**src/rtl/cpt_pkg.sv**
```systemverilog
// cpt_pkg -- shared types for the cpt_timer_ctrl timer.
//   state_t        : FSM state encoding (IDLE, RUN, PAUSE)
//   MODE_ONESHOT   : mode value for a single count-up then stop
//   MODE_PERIODIC  : mode value for an auto-reloading count
package cpt_pkg;

  typedef enum logic [1:0] {
    IDLE  = 2'd0,
    RUN   = 2'd1,
    PAUSE = 2'd2
  } state_t;

  localparam logic MODE_ONESHOT  = 1'b0;
  localparam logic MODE_PERIODIC = 1'b1;

endpackage

```
**src/rtl/cpt_timer_ctrl_prescaler.sv**
```systemverilog
// cpt_prescaler -- mod-PRESC phase counter producing a one-cycle step tick.
// Only instantiated when CPT_TIMER_CTRL_PRESCALE_EN is defined.
// Ports:
//   clk    : clock, rising edge
//   reset  : synchronous active-high reset, clears the phase
//   enable : advance the phase this cycle (timer running and not stopping)
//   clear  : return the phase to 0 (start, abort, one-shot completion)
//   tick   : high on the enabled cycle where the phase is PRESC-1
module cpt_prescaler #(
  parameter int PRESC = 4
) (
  input  logic clk,
  input  logic reset,
  input  logic enable,
  input  logic clear,
  output logic tick
);

  localparam int PW = (PRESC > 2) ? $clog2(PRESC) : 1;
  localparam logic [PW-1:0] LAST = PW'(PRESC - 1);

  logic [PW-1:0] phase;

  assign tick = enable && (phase == LAST);

  always_ff @(posedge clk) begin
    if (reset || clear) begin
      phase <= '0;
    end else if (enable) begin
      phase <= tick ? '0 : phase + 1'b1;
    end
  end

endmodule

```
**src/rtl/cpt_timer_ctrl.sv**
```systemverilog
// cpt_timer_ctrl -- start/stop/pause count-up timer with one-shot and
// periodic modes.
// Optional feature: define CPT_TIMER_CTRL_PRESCALE_EN to divide the count
// rate by PRESC (2..256); otherwise every RUN cycle is a count step.
// Ports:
//   clk   : clock, rising edge
//   reset : synchronous active-high reset
//   start : start from IDLE, or resume from PAUSE
//   stop  : pause from RUN, or abort from PAUSE (wins over start)
//   mode  : 0 one-shot, 1 periodic; sampled on a start from IDLE
//   limit : terminal count; sampled on a start from IDLE
//   count : current count, registered
//   busy  : high in RUN and PAUSE
//   done  : registered one-cycle pulse after a terminal-count step
module cpt_timer_ctrl
  import cpt_pkg::*;
#(
  parameter int WIDTH = 8,
  parameter int PRESC = 4
) (
  input  logic             clk,
  input  logic             reset,
  input  logic             start,
  input  logic             stop,
  input  logic             mode,
  input  logic [WIDTH-1:0] limit,
  output logic [WIDTH-1:0] count,
  output logic             busy,
  output logic             done
);

  state_t           state, state_nxt;
  logic [WIDTH-1:0] count_nxt;
  logic [WIDTH-1:0] limit_q, limit_nxt;
  logic             mode_q, mode_nxt;
  logic             done_nxt;
  logic             run_en;
  logic             step;
  logic             presc_clr;

  // A stop in RUN freezes everything at that same edge, including the
  // prescaler phase.
  assign run_en = (state == RUN) && !stop;

`ifdef CPT_TIMER_CTRL_PRESCALE_EN
  cpt_prescaler #(
    .PRESC(PRESC)
  ) u_presc (
    .clk    (clk),
    .reset  (reset),
    .enable (run_en),
    .clear  (presc_clr),
    .tick   (step)
  );
`else
  logic unused_presc;
  assign step         = run_en;
  assign unused_presc = presc_clr ^ (^PRESC);
`endif

  assign busy = (state == RUN) || (state == PAUSE);

  always_comb begin
    state_nxt = state;
    count_nxt = count;
    limit_nxt = limit_q;
    mode_nxt  = mode_q;
    done_nxt  = 1'b0;
    presc_clr = 1'b0;
    unique case (state)
      IDLE: begin
        if (start && !stop) begin
          limit_nxt = limit;
          mode_nxt  = mode;
          count_nxt = '0;
          presc_clr = 1'b1;
          state_nxt = RUN;
        end
      end
      RUN: begin
        if (stop) begin
          state_nxt = PAUSE;
        end else if (step) begin
          if (count == limit_q) begin
            done_nxt = 1'b1;
            if (mode_q == MODE_PERIODIC) begin
              count_nxt = '0;
            end else begin
              state_nxt = IDLE;
              presc_clr = 1'b1;
            end
          end else begin
            count_nxt = count + 1'b1;
          end
        end
      end
      PAUSE: begin
        if (stop) begin
          state_nxt = IDLE;
          count_nxt = '0;
          presc_clr = 1'b1;
        end else if (start) begin
          state_nxt = RUN;
        end
      end
      default: begin
        state_nxt = IDLE;
      end
    endcase
  end

  always_ff @(posedge clk) begin
    if (reset) begin
      state <= IDLE;
    end else begin
      state <= state_nxt;
    end
  end

  always_ff @(posedge clk) begin
    if (reset) begin
      count   <= '0;
      done    <= 1'b0;
      limit_q <= '0;
      mode_q  <= 1'b0;
    end else begin
      count   <= count_nxt;
      done    <= done_nxt;
      limit_q <= limit_nxt;
      mode_q  <= mode_nxt;
    end
  end

endmodule

```
**config.mk**
```make
export PLATFORM = ihp-sg13g2
export DESIGN_NAME = cpt_timer_ctrl
export DESIGN_NICKNAME = d
export VERILOG_FILES = /design/src/rtl/cpt_pkg.sv /design/src/rtl/cpt_timer_ctrl_prescaler.sv /design/src/rtl/cpt_timer_ctrl.sv
export SDC_FILE = /design/constraint.sdc
export NUM_CORES = 1
export LEC_CHECK = 0
export BUFFER_PORTS_ARGS = -buffer_cell sg13g2_buf_2
export CORE_AREA = 30 30 93 96
export CTS_BUF_LIST = sg13g2_buf_2
export DETAILED_ROUTE_END_ITERATION = 16
export DIE_AREA = 0 0 123 126
export PLACE_DENSITY = 0.83
export SYNTH_ARGS = -nofsm -noshare
export SYNTH_HDL_FRONTEND = slang
export SYNTH_SLANG_ARGS = --single-unit
```
**constraint.sdc**
```tcl
create_clock -name clk -period 2.7 [get_ports clk]
set_input_delay 0.27 -clock clk [delete_from_list [all_inputs] [get_ports clk]]
set_output_delay 0.27 -clock clk [all_outputs]
set_load 0.03 [all_outputs]
```
=== Yosys cells after proc, flatten, opt, wreduce, memory -nomap -nowiden ===
Index checks and enable logic that the tools add are counted.

* Register bits after elaboration: 20
* Output and inout port bits: 10
* Bits of input ports: 13
* Logic and storage cells: 46

* Equal/unequal tests: 12
* Muxes and demuxes: 16
* Bitwise logic cells: 2
* Add/subtract/negate cells: 1
* Reductions and logical operators: 10

{| class="wikitable"
|+ Operator list
! cell !! number
|-
| $mux W8 || 6
|-
| $pmux W8 S3 || 1
|-
| $mux W2 || 7
|-
| $ne A3 B3 Y1 const B || 4
|-
| $add A8 B1 Y8 const B || 1
|-
| $eq A8 B8 Y1 || 1
|-
| $ne A2 B2 Y1 const B || 4
|-
| $pmux W2 S3 || 1
|-
| $reduce_and A6 Y1 || 1
|-
| $reduce_and A5 Y1 || 1
|-
| $reduce_or A4 Y1 || 1
|-
| $ne A3 B2 Y1 const B || 1
|-
| $reduce_bool A3 Y1 || 1
|-
| $eq A2 B1 Y1 const B || 1
|-
| $eq A2 B2 Y1 const B || 1
|-
| $logic_and A1 B1 Y1 || 2
|-
| $logic_not A2 Y1 || 1
|-
| $not A1 Y1 || 2
|-
| $reduce_and A2 Y1 || 1
|-
| $logic_not A1 Y1 || 1
|-
| $logic_or A1 B1 Y1 || 1
|-
| $mux W1 || 1
|}

=== Depth between registers and ports, before layout ===
Gate-level depths: netlist of run 1.

* Depth in word-level cells: 5
* Gate-level depth with buffers: 7
* Depth with buffers taken out: 5

=== Least setup slack after synthesis of run 1 ===
No wires, ideal clock.

* Kind: register to register
* Start point: reg count[0]
* End point: reg count[1]
* Required time: 2.582 ns
* Slack: 1.505 ns
* Cell stages (with the launch flop): 8
* Buffers on the path: 2
* Setup time: 0.118 ns
* Clock period less this slack: 1.195 ns
* Arrival time: 1.077 ns
* Path through: dfrbpq_1 > buf_8 > xor2_1 > nor4_2 > nand2_2 > a221oi_1 > buf_2 > a21o_1

* Longest elaborated chain between the ends: 5
* Elaborated cells on any way between the ends: 8
* Classes of those cells: add/sub: 1; eq/ne: 2; mux: 4; reduce/logical: 1

{| class="wikitable"
|+ RTL lines
! element !! RTL line !! RTL
|-
| from (decl) || cpt_timer_ctrl.sv:27 || <nowiki>output logic [WIDTH-1:0] count,</nowiki>
|-
| from (signal assigned) || cpt_timer_ctrl.sv:127 || <nowiki>count <= count_nxt;</nowiki>
|-
| $add A8 B1 Y8 or $eq A8 B8 Y1 (tied branches) || cpt_timer_ctrl.sv:93, cpt_timer_ctrl.sv:84 ||
|-
| $mux W8 || cpt_timer_ctrl.sv:84 || <nowiki>if (count == limit_q) begin</nowiki>
|-
| $mux W8 || cpt_timer_ctrl.sv:83 || <nowiki>end else if (step) begin</nowiki>
|-
| $mux W8 || cpt_timer_ctrl.sv:81 || <nowiki>if (stop) begin</nowiki>
|-
| $pmux W8 S3 || cpt_timer_ctrl.sv:70 || <nowiki>unique case (state)</nowiki>
|}

Parallel ways exist; a longest one is shown, timed or not. The select of a mux whose other input is x is not followed.
A chain may end at the register's enable or synchronous reset.

=== Final worst setup path of run 1 ===
* Start point: reg count[4]
* End point: reg count[2]

* Longest elaborated chain between the ends: 5
* Elaborated cells on any way between the ends: 7
* Classes of those cells: eq/ne: 2; mux: 4; reduce/logical: 1

{| class="wikitable"
|+ RTL lines
! element !! RTL line
|-
| $eq A8 B8 Y1 (*) || cpt_timer_ctrl.sv:84
|-
| $mux W8 || cpt_timer_ctrl.sv:84
|-
| $mux W8 || cpt_timer_ctrl.sv:83
|-
| $mux W8 || cpt_timer_ctrl.sv:81
|-
| $pmux W8 S3 || cpt_timer_ctrl.sv:70
|}

Mark *: on every way between the ends. The rest lies on a longest branch, timed or not. The select of a mux whose other input is x is not followed.

==> summary.md, run 1 <==
| Metric | Value |
|---|---|
| Crit path capture type | `register` |
| Final WS setup | `1.20 ns` |
| DRC viols | `0` |
| Power density cells | `231 nW/um2` |
| Mapped Area | `2070 um2` |
| Ys flop type | `dfrbpq_1` |
| Top cells by area, synth | `dfrbpq_1, mux2_1, xor2_1` |
| Hold_ws | `0.217 ns` |
| TritonRoute pass-1 iters | `4` |
| R2R Path End | `count[2]$_SDFFE_PP0P_` |
| Port Buf Inserts | `22` |
| Setup tns final | `0 ns` |
| Chip Width | `123 um` |
| Final setup fails | `0` |
| Largest net degree at the start of global routing | `9` |
| DP HPWL | `2890 um` |
| H-tree depth | `2` |
| Routed WL per cell | `22.4 um` |
| Post_cts resized | `0` |
| Final Total Pwr | `0.561 mW` |
| Die Y | `126 um` |
| Post-synthesis cell count | `116` |
| Max-fanout violation count | `0` |
| CP arrival | `1.58 ns` |
| Worst slew pin tran | `0.546 ns` |
| Ports | `23` |
| Detailed-route via count | `856` |
| Hold endpoint | `mode_q$_SDFFE_PP0P_` |
| Synth Warn # | `1` |
| Clk root buf | `buf_2` |
| CP Class | `register to register` |
| R2R Setup Slk | `1.20 ns` |
| TritonCTS Buffers | `5` |
| Clock-pin slew on the worst setup and hold paths | `0.06 ns` |
| Dpl ws | `1.19 ns` |
| Initial antenna violation count | `0` |
| Seq cells post-synth | `20` |
| Fraction of layout cells with a size suffix above 1 | `19.3%` |
| Setup Fix Bufs, Post-CTS | `0` |
| Synth area leader | `dfrbpq_1` |
| DRT iter0 DRCs | `22` |
| CP required | `2.78 ns` |
| R2R depth | `5` |
| Status | `finished, final reports clean` |
| Routability Congestion | `0.503` |
| Avg Inst Size Synth | `17.8 um2` |
| Flop pwr share | `73.5%` |
| First-pass GRT wire length | `5430 um` |
| Reg2reg start | `count[4]$_SDFFE_PP0P_` |
| Worst hold stages | `2` |
| Hold Crit Start | `reset` |
| Headroom to the max-slew limit | `78.2%` |
| Tapcell Cnt | `0` |
| P_int | `0.471 mW` |
| Max Cap Viol | `0` |
| Num rows | `17` |
| Post-synthesis sequential area ratio | `47.4%` |
| Clk network pwr share | `17.7%` |
| Leak Pwr | `105 nW` |
| Final Max Slew Viols | `0` |
| Cts hold-fix bufs | `0` |
| Hold Vio Cnt, Final | `0` |
| Net switching share of the total power | `16.0%` |
| Fillers | `232` |
| Area of the core | `4010 um2` |
| P&R area growth vs syn | `17.3%` |
| Startpoint types | `register` |
| P_sw | `0.0898 mW` |
| Crit path max fanout | `8` |
| Vias in the first global route | `835` |
| Vias per cell | `5.32` |
| Crit share post-route | `55.5%` |
| CTS tree | `done` |
| RSZ-0062 raised after global routing | `no` |
| Comb pwr share | `8.8%` |
| Gr ovfl total | `0` |
| Max IR drop VDD | `2.53 mV` |
| DRT Wirelength | `3610 um` |
| Total track usage | `3.25%` |
| Fmax | `667 MHz` |
| Most frequent cells after synthesis | `dfrbpq_1, nor2b_1` |
| Remaining antenna violation count | `0` |
| Starting Density | `51.5%` |
| Clock buffer depth | `2` |
| Clock skew | `0.00876 ns` |
| Tightest Hold Check Type | `input port to register` |
| N_diodes | `0` |
| Final nets | `176` |
| Yosys cell types | `27` |
| Final min period | `1.50 ns` |
| Most numerous cell in the Yosys netlist | `dfrbpq_1` |
| Worst skew pair latency | `0.20 ns` |
| DIE AREA | `15500 um2` |
| Clock sink count | `20` |
| Synth top area share | `47.4%` |
[critical path, stage by stage, from the launching register on]
cell	delay (ns)
dfrbpq_1	0.28
xor2_1	0.12
nor4_2	0.19
nand2_2	0.10
a221oi_1	0.47
a21o_1	0.23
[logic make-up (layout without fill, tap and decap cells)]
family                    after synthesis  count (layout)  synth area share, %
AOI/OAI and AO/OA                      21              21                 11.1
xor gates and xnor gates                9               9                 6.32
buffers and inverters                   7              33                 3.25
DFF                                    20              20                 47.4
muxes                                   9               9                 7.90
other                                   1              20                0.351
and+or+nand+nor                        49              49                 23.6
[stage by stage]
stage	utilization [%]	instances	cell area, um2
after global placement	59.3	156	2380
final	60.5	161	2420
after CTS	60.5	161	2420
after floorplan	-	135	2200
after detailed placement	59.3	156	2380
after global routing	60.5	161	2420
[sequential cells by signal, indices dropped and copies added (netlist names)]
signal	cells
state	2
count	8
limit_q	8
done	1
mode_q	1
[worst max path at each step]
stage,cells after the start,endpoint,start
finish,5,count[2]$_SDFFE_PP0P_,count[4]$_SDFFE_PP0P_
global route,5,count[2]$_SDFFE_PP0P_,count[4]$_SDFFE_PP0P_
CTS,5,count[2]$_SDFFE_PP0P_,count[4]$_SDFFE_PP0P_
detailed placement,5,count[2]$_SDFFE_PP0P_,count[4]$_SDFFE_PP0P_
global placement,5,count[4]$_SDFFE_PP0P_,count[3]$_SDFFE_PP0P_
floorplan,7,count[1]$_SDFFE_PP0P_,count[0]$_SDFFE_PP0P_
[area by class of cell]
type	instances	area (um2)	share of cell area, %
inverter	1	5.44	0.225
timing repair buffer	27	236	9.73
sequential	20	980	40.4
multi-input combinational	88	1010	41.8
tie	20	145	5.99
clock buffer	5	45.4	1.87
[power by group through the flow]
stage | logic [mW] | clock network [mW] | registers, mW
after floorplan | 0.0373 | 0 | 0.418
after global placement | 0.0475 | 0 | 0.419
after detailed placement | 0.0491 | 0 | 0.419
after CTS | 0.0491 | 0.103 | 0.412
after global routing | 0.0539 | 0.112 | 0.412
final | 0.0493 | 0.0991 | 0.412
[placed cells by master (no fill, tap or decap)]
| cell type | Yosys | final |
|---|---|---|
| nand4_1 | 1 | 1 |
| o21ai_1 | 2 | 2 |
| dfrbpq_1 | 20 | 20 |
| xor2_1 | 9 | 9 |
| a22oi_1 | 1 | 1 |
| nand2_1 | 9 | 9 |
| and4_2 | 1 | 1 |
| a221oi_1 | 1 | 1 |
| buf_2 | 1 | 27 |
| or3_1 | 5 | 5 |
| nor4_2 | 2 | 2 |
| mux2_1 | 9 | 9 |
| tiehi | 1 | 20 |
| or4_1 | 1 | 1 |
| a21oi_1 | 8 | 8 |
| nor2_1 | 4 | 4 |
| or2_1 | 1 | 1 |
| buf_1 | 4 | 5 |
| nand3b_1 | 2 | 2 |
| a21o_1 | 9 | 9 |
| nand2_2 | 1 | 1 |
| nand2b_1 | 6 | 6 |
| nor3_1 | 2 | 2 |
| nand3_1 | 2 | 2 |
| nor2b_1 | 12 | 12 |
| inv_1 | 1 | 1 |
[per-layer routing]
metal	global-route usage, %	wire, um	up-vias
Metal1	-	-	486
Metal2	8.13	1990	362
Metal3	5.22	1600	8
Metal4	0	29	0
Metal5	0	0	-
(Power assumes the default switching activity.)
==> inputs of run 2 (changes only) <==
==> constraint.sdc (replaced) <==
create_clock -name clk -period 1.4 [get_ports clk]
set_input_delay 0.14 -clock clk [delete_from_list [all_inputs] [get_ports clk]]
set_output_delay 0.14 -clock clk [all_outputs]
set_load 0.03 [all_outputs]
==> run 2 against run 1 <==
Design area up 0.90%. Critical path depth up 1. Utilization up 0.54 points. Global-route usage about the same. Final cell count up 1.9%. Sequential power up 93%. Critical path type unchanged. Critical endpoint is now count[6]$_SDFFE_PP0P_. Largest cell class unchanged. Largest power group unchanged.
==> summary.md, run 2 (synthesized netlist as in run 1, its figures left out) <==
| Metric | Value |
|---|---|
| Power density cells | `440 nW/um2 (+90%)` |
| Startpoint types | `register` |
| Storage element area | `980 um2 (unchanged)` |
| Area of the core | `4010 um2 (unchanged)` |
| DP HPWL | `2900 um (+0.48%)` |
| Area of the multi-input gates | `1010 um2 (unchanged)` |
| Utilization after layout | `61.0% (+0.54 points)` |
| Detailed-route via count | `828 (-3.3%)` |
| CP max-delay cell | `dfrbpq_1` |
| First-pass GRT wire length | `5490 um (+1.1%)` |
| Gr ovfl total | `0 (unchanged)` |
| Tapcell Cnt | `0 (unchanged)` |
| Metal4 wire len | `11 um (-62%)` |
| DRC viols | `0 (unchanged)` |
| DRT iter0 DRCs | `14 (-36%)` |
| CP max stage delay | `0.24 ns (-0.23 ns)` |
| Max IR drop VDD | `3.17 mV (+25%)` |
| Setup tns final | `0 ns (unchanged)` |
| Headroom to the max-slew limit | `91.9% (+14 points)` |
| Vias per cell | `5.05 (-5.0%)` |
| Post_cts resized | `0 (unchanged)` |
| Commonest non-fill, non-tap cells in the layout | `buf_2, dfrbpq_1, tiehi, nor2b_1` |
| N_diodes | `0 (unchanged)` |
| CTS tree | `done` |
| R2R depth | `6 (+1)` |
| Crit path max fanout | `8 (unchanged)` |
| Max Cap Viol | `0 (unchanged)` |
| Clock-pin slew on the worst setup and hold paths | `0.06 ns (about the same)` |
| R2R Path End | `count[6]$_SDFFE_PP0P_` |
| Cts hold-fix bufs | `0 (unchanged)` |
| Routability Congestion | `0.497 (-1.2%)` |
| Setup Fix Bufs, Post-CTS | `0 (unchanged)` |
| Metal3 routed WL | `1570 um (-2.0%)` |
| Worst hold stages | `2 (unchanged)` |
| Die Y | `126 um (unchanged)` |
| Clock sink count | `20 (unchanged)` |
| CP required | `1.48 ns (-1.30 ns)` |
| P&R area growth vs syn | `18.3%` |
| DRT Wirelength | `3500 um (-3.3%)` |
| Tightest Hold Check Type | `input port to register` |
| Largest net degree at the start of global routing | `9 (unchanged)` |
| RSZ-0062 raised after global routing | `no` |
| Final Max Slew Viols | `0 (unchanged)` |
| Leak Pwr | `107 nW (+2.2%)` |
| Routed WL per cell | `21.3 um (-5.1%)` |
| Worst slew pin tran | `0.202 ns (-0.344 ns)` |
| CP arrival | `1.33 ns (-0.25 ns)` |
| Fmax | `801 MHz (+20%)` |
| CP Class | `register to register` |
| Crit-path cells | `xor2_1, nor4_2, nand2_2, a221oi_1, buf_1, a21o_1` |
| Total track usage | `3.20% (-0.045 points)` |
| TritonCTS Buffers | `5 (unchanged)` |
| Final min period | `1.25 ns (-0.251 ns)` |
| Fillers | `223 (-3.9%)` |
| Starting Density | `51.5% (unchanged)` |
| DIE AREA | `15500 um2 (unchanged)` |
| CP top delay family | `compound AO/OA/AOI/OAI gates` |
| Port Buf Inserts | `22 (unchanged)` |
| Chip Width | `123 um (unchanged)` |
| Largest regs | `count x8, limit_q x8, state x2` |
| Commonest non-fill, non-tap cell in the layout | `buf_2` |
| Status | `finished, final reports clean` |
| Final setup fails | `0 (unchanged)` |
| Hold_ws | `0.100 ns (-0.117 ns)` |
| Hold Crit Start | `reset` |
| CP Buf/Inv Count | `1 (+1)` |
| Hold Vio Cnt, Final | `0 (unchanged)` |
| TritonRoute pass-1 iters | `4 (unchanged)` |
| Hold endpoint | `mode_q$_SDFFE_PP0P_` |
| Final nets | `179 (+1.7%)` |
| H-tree depth | `2 (unchanged)` |
| Crit share post-route | `89.2% (+34 points)` |
| Wl on Metal2 | `1920 um (-3.5%)` |
| Worst skew pair latency | `0.20 ns (about the same)` |
| Crit path capture type | `register` |
| Remaining antenna violation count | `0 (unchanged)` |
| Reg2reg start | `count[6]$_SDFFE_PP0P_` |
| Vias in the first global route | `873 (+4.6%)` |
| Initial antenna violation count | `0 (unchanged)` |
| Num rows | `17 (unchanged)` |
| Ports | `23 (unchanged)` |
| Clock buffer depth | `2 (unchanged)` |
| Fraction of layout cells with a size suffix above 1 | `18.9% (-0.35 points)` |
| Clock skew | `0.0101 ns (+0.00130 ns)` |
| R2R Setup Slk | `0.15 ns (-1.05 ns)` |
| Max-fanout violation count | `0 (unchanged)` |
| Clk root buf | `buf_2` |
-- run 2: layout make-up --
class                      instances  area share, %
multi-input combinational         88           41.4
sequential                        20           40.1
tie                               20           5.93
clock buffer                       5           1.85
inverter                           1          0.223
timing repair buffer              30           10.5
-- run 2: stage by stage --
step                      power (mW)  area (um2)  setup slack, ns  instances
after floorplan                0.879        2200            0.205        135
after global placement         0.900        2400            0.182        159
after detailed placement       0.904        2400            0.160        159
after CTS                       1.09        2450            0.140        164
after global routing            1.11        2450           0.0449        164
final                           1.08        2450            0.151        164
-- run 2: worst reg2reg max path, stage by stage (launching register included) --
cell and delay [ns]:
dfrbpq_1 0.24, xor2_1 0.13, nor4_2 0.18, nand2_2 0.11, a221oi_1 0.15, buf_1 0.19
a21o_1 0.15
-- run 2: worst max-delay path by stage --
stage / endpoint / depth (start not counted) / start / slack [ns]
floorplan: count[1]$_SDFFE_PP0P_ / 7 / count[0]$_SDFFE_PP0P_ / 0.20
global placement: count[1]$_SDFFE_PP0P_ / 6 / count[6]$_SDFFE_PP0P_ / 0.18
detailed placement: count[6]$_SDFFE_PP0P_ / 6 / count[6]$_SDFFE_PP0P_ / 0.16
CTS: count[6]$_SDFFE_PP0P_ / 6 / count[6]$_SDFFE_PP0P_ / 0.14
global route: count[6]$_SDFFE_PP0P_ / 6 / count[6]$_SDFFE_PP0P_ / 0.04
finish: count[6]$_SDFFE_PP0P_ / 6 / count[6]$_SDFFE_PP0P_ / 0.15
-- run 2: layer usage --
layer	GRT usage (%)	vias up	part of all wire (%)
Metal4	0	0	0.31
Metal5	0	-	0
Metal2	7.50	331	55
Metal1	-	493	-
Metal3	5.54	4	45
-- run 2: report_power, final --
| group | internal [mW] | total (mW) | switching, mW |
|---|---|---|---|
| Combinational | 0.0505 | 0.0954 | 0.0448 |
| Sequential | 0.787 | 0.795 | 0.00757 |
| Clock | 0.0710 | 0.186 | 0.115 |
| Total | 0.909 | 1.08 | 0.168 |
==> inputs of run 3 (changes only) <==
--- a/config.mk
+++ b/config.mk
@@ -5,7 +5,7 @@
 export SDC_FILE = /design/constraint.sdc
 export NUM_CORES = 1
 export LEC_CHECK = 0
-export BUFFER_PORTS_ARGS = -buffer_cell sg13g2_buf_2
+export BUFFER_PORTS_ARGS = -buffer_cell sg13g2_buf_1
 export CORE_AREA = 30 30 93 96
 export CTS_BUF_LIST = sg13g2_buf_2
 export DETAILED_ROUTE_END_ITERATION = 16
==> run 3 against run 2 <==
Clock skew down 0.0060 ns. Utilization down 1.4 points. Final cell count down 1.2%. Critical path depth unchanged. Power down 0.30%. Clock power about the same. Sequential cell count unchanged. Worst setup slack worse by 0.056 ns. First-iteration DRC count up 14%. Wire length up 6.8%. Global-route usage up 0.25 points. Die area unchanged. Largest power group unchanged. Highest routed layer unchanged.
==> summary.md, run 3 (synthesized netlist as in run 1, its figures left out) <==
| Metric | Value |
|---|---|
| Status | `finished, final reports clean` |
| Routed WL per cell | `23.0 um (+8.2%)` |
| Final min period | `1.30 ns (+0.0560 ns)` |
| Total track usage | `3.45% (+0.25 points)` |
| DP HPWL | `3120 um (+7.4%)` |
| Worst slew pin tran | `0.210 ns (+0.00820 ns)` |
| Final nets | `177 (-1.1%)` |
| First-pass GRT wire length | `5960 um (+8.7%)` |
| Starting Density | `51.5% (unchanged)` |
| Clk network pwr share | `17.2% (about the same)` |
| Clk root buf | `buf_2` |
| Vias in the first global route | `911 (+4.4%)` |
| Headroom to the max-slew limit | `91.6% (-0.33 points)` |
| Max Cap Viol | `0 (unchanged)` |
| Crit share post-route | `93.2% (+4.0 points)` |
| TritonRoute pass-1 iters | `4 (unchanged)` |
| Area of the core | `4010 um2 (unchanged)` |
| DRT Wirelength | `3730 um (+6.8%)` |
| Detailed-route via count | `875 (+5.7%)` |
| Clock sink count | `20 (unchanged)` |
| Post_cts resized | `0 (unchanged)` |
| Clock skew | `0.00401 ns (-0.00605 ns)` |
| Tightest Hold Check Type | `input port to register` |
| Ports | `23 (unchanged)` |
| P&R area growth vs syn | `15.7%` |
| Crit path capture type | `register` |
| Initial antenna violation count | `0 (unchanged)` |
| Commonest non-fill, non-tap cells in the layout | `buf_1, dfrbpq_1, tiehi, nor2b_1` |
| Hold_ws | `0.135 ns (+0.0349 ns)` |
| Vias per cell | `5.40 (+7.0%)` |
| CP Class | `register to register` |
| Comb pwr share | `8.6% (-0.3 points)` |
| Largest regs | `count x8, limit_q x8, state x2` |
| Tapcell Cnt | `0 (unchanged)` |
| Setup tns final | `0 ns (unchanged)` |
| CP required | `1.47 ns (about the same)` |
| Metal4 wire len | `83 um (+650%)` |
| Fmax | `766 MHz (-4.3%)` |
| Power density cells | `449 nW/um2 (+2.0%)` |
| Final instance area | `2390 um2 (-2.2%)` |
| Leak Pwr | `109 nW (+1.5%)` |
| Num rows | `17 (unchanged)` |
| Metal3 routed WL | `1570 um (about the same)` |
| Clock buffer depth | `2 (unchanged)` |
| Remaining antenna violation count | `0 (unchanged)` |
| Fillers | `221 (-0.90%)` |
| Fraction of layout cells with a size suffix above 1 | `5.56% (-13 points)` |
| Worst skew pair latency | `0.19 ns (about the same)` |
| Largest net degree at the start of global routing | `9 (unchanged)` |
| Chip Width | `123 um (unchanged)` |
| Final setup fails | `0 (unchanged)` |
| P_int | `0.905 mW (-0.45%)` |
| Gr ovfl total | `0 (unchanged)` |
| Routability Congestion | `0.499 (+0.32%)` |
| Max IR drop VDD | `4.08 mV (+29%)` |
| DRT iter0 DRCs | `16 (+2)` |
| Net switching share of the total power | `15.7% (+0.13 points)` |
| Wl on Metal2 | `2090 um (+8.8%)` |
| Cts hold-fix bufs | `0 (unchanged)` |
| Crit path max fanout | `8 (unchanged)` |
| Placed Area | `2350 um2 (-2.3%)` |
| DIE AREA | `15500 um2 (unchanged)` |
| N_diodes | `0 (unchanged)` |
| Max-fanout violation count | `0 (unchanged)` |
| Hold Vio Cnt, Final | `0 (unchanged)` |
| CP arrival | `1.38 ns (+0.05 ns)` |
| CTS tree | `done` |
| Commonest non-fill, non-tap cell in the layout | `buf_1` |
| TritonCTS Buffers | `5 (unchanged)` |
| Die Y | `126 um (unchanged)` |
| Port Buf Inserts | `22 (unchanged)` |
| H-tree depth | `2 (unchanged)` |
| Final Max Slew Viols | `0 (unchanged)` |
| Startpoint types | `register` |
| Setup Fix Bufs, Post-CTS | `0 (unchanged)` |
| DRC viols | `0 (unchanged)` |
| Clock-pin slew on the worst setup and hold paths | `0.06 ns (about the same)` |
| RSZ-0062 raised after global routing | `no` |
| Flop pwr share | `74.1% (+0.3 points)` |
| P_sw | `0.168 mW (+0.55%)` |
run 3: area by class of cell:
| cell class | count | area [um2] | share of cell area (%) |
|---|---|---|---|
| tie cells | 20 | 145 | 6.07 |
| multi-input cells | 88 | 1010 | 42.3 |
| flip-flops and latches | 20 | 980 | 41.0 |
| repair buffers | 28 | 203 | 8.50 |
| inverters | 1 | 5.44 | 0.228 |
| clock buffers | 5 | 45.4 | 1.90 |
run 3: path summary, 6_finish.rpt:
path | depth (start not counted) | slack [ns] | end | start
min reg2reg | 1 | 0.37 | count[7]$_SDFFE_PP0P_ | count[7]$_SDFFE_PP0P_
max | 6 | 0.1 | count[1]$_SDFFE_PP0P_ | count[3]$_SDFFE_PP0P_
min | 2 | 0.14 | mode_q$_SDFFE_PP0P_ | reset
max reg2reg | 6 | 0.1 | count[1]$_SDFFE_PP0P_ | count[3]$_SDFFE_PP0P_
run 3: through the flow:
step | std cells | util (%) | setup WS, ns | power, mW
4_1_cts | 162 | 59.6 | 0.0969 | 1.08
3_5_place_dp | 157 | 58.5 | 0.121 | 0.901
2_1_floorplan | 135 | - | 0.205 | 0.879
5_1_grt | 162 | 59.6 | 0.00170 | 1.11
6_report | 162 | 59.6 | 0.0953 | 1.07
3_3_place_gp | 157 | 58.5 | 0.168 | 0.896
run 3: layer usage:
metal | track usage (%) | share of wire, % | vias up
Metal1 | - | - | 488
Metal3 | 5.36 | 42 | 12
Metal4 | 0.120 | 2.2 | 0
Metal2 | 8.78 | 56 | 375
Metal5 | 0 | 0 | -
run 3: worst max-delay path, stage by stage (launching register included):
cell      delay, ns
dfrbpq_1       0.25
xor2_1         0.14
nor4_2         0.19
nand2_2        0.10
a221oi_1       0.16
buf_1          0.20
a21o_1         0.15
run 3: power groups by stage:
stage / registers, mW / logic (mW) / clock network (mW)
after global routing: 0.795 / 0.102 / 0.210
after CTS: 0.796 / 0.0917 / 0.192
final: 0.796 / 0.0927 / 0.185
after detailed placement: 0.809 / 0.0918 / 0
after floorplan: 0.807 / 0.0719 / 0
after global placement: 0.808 / 0.0879 / 0
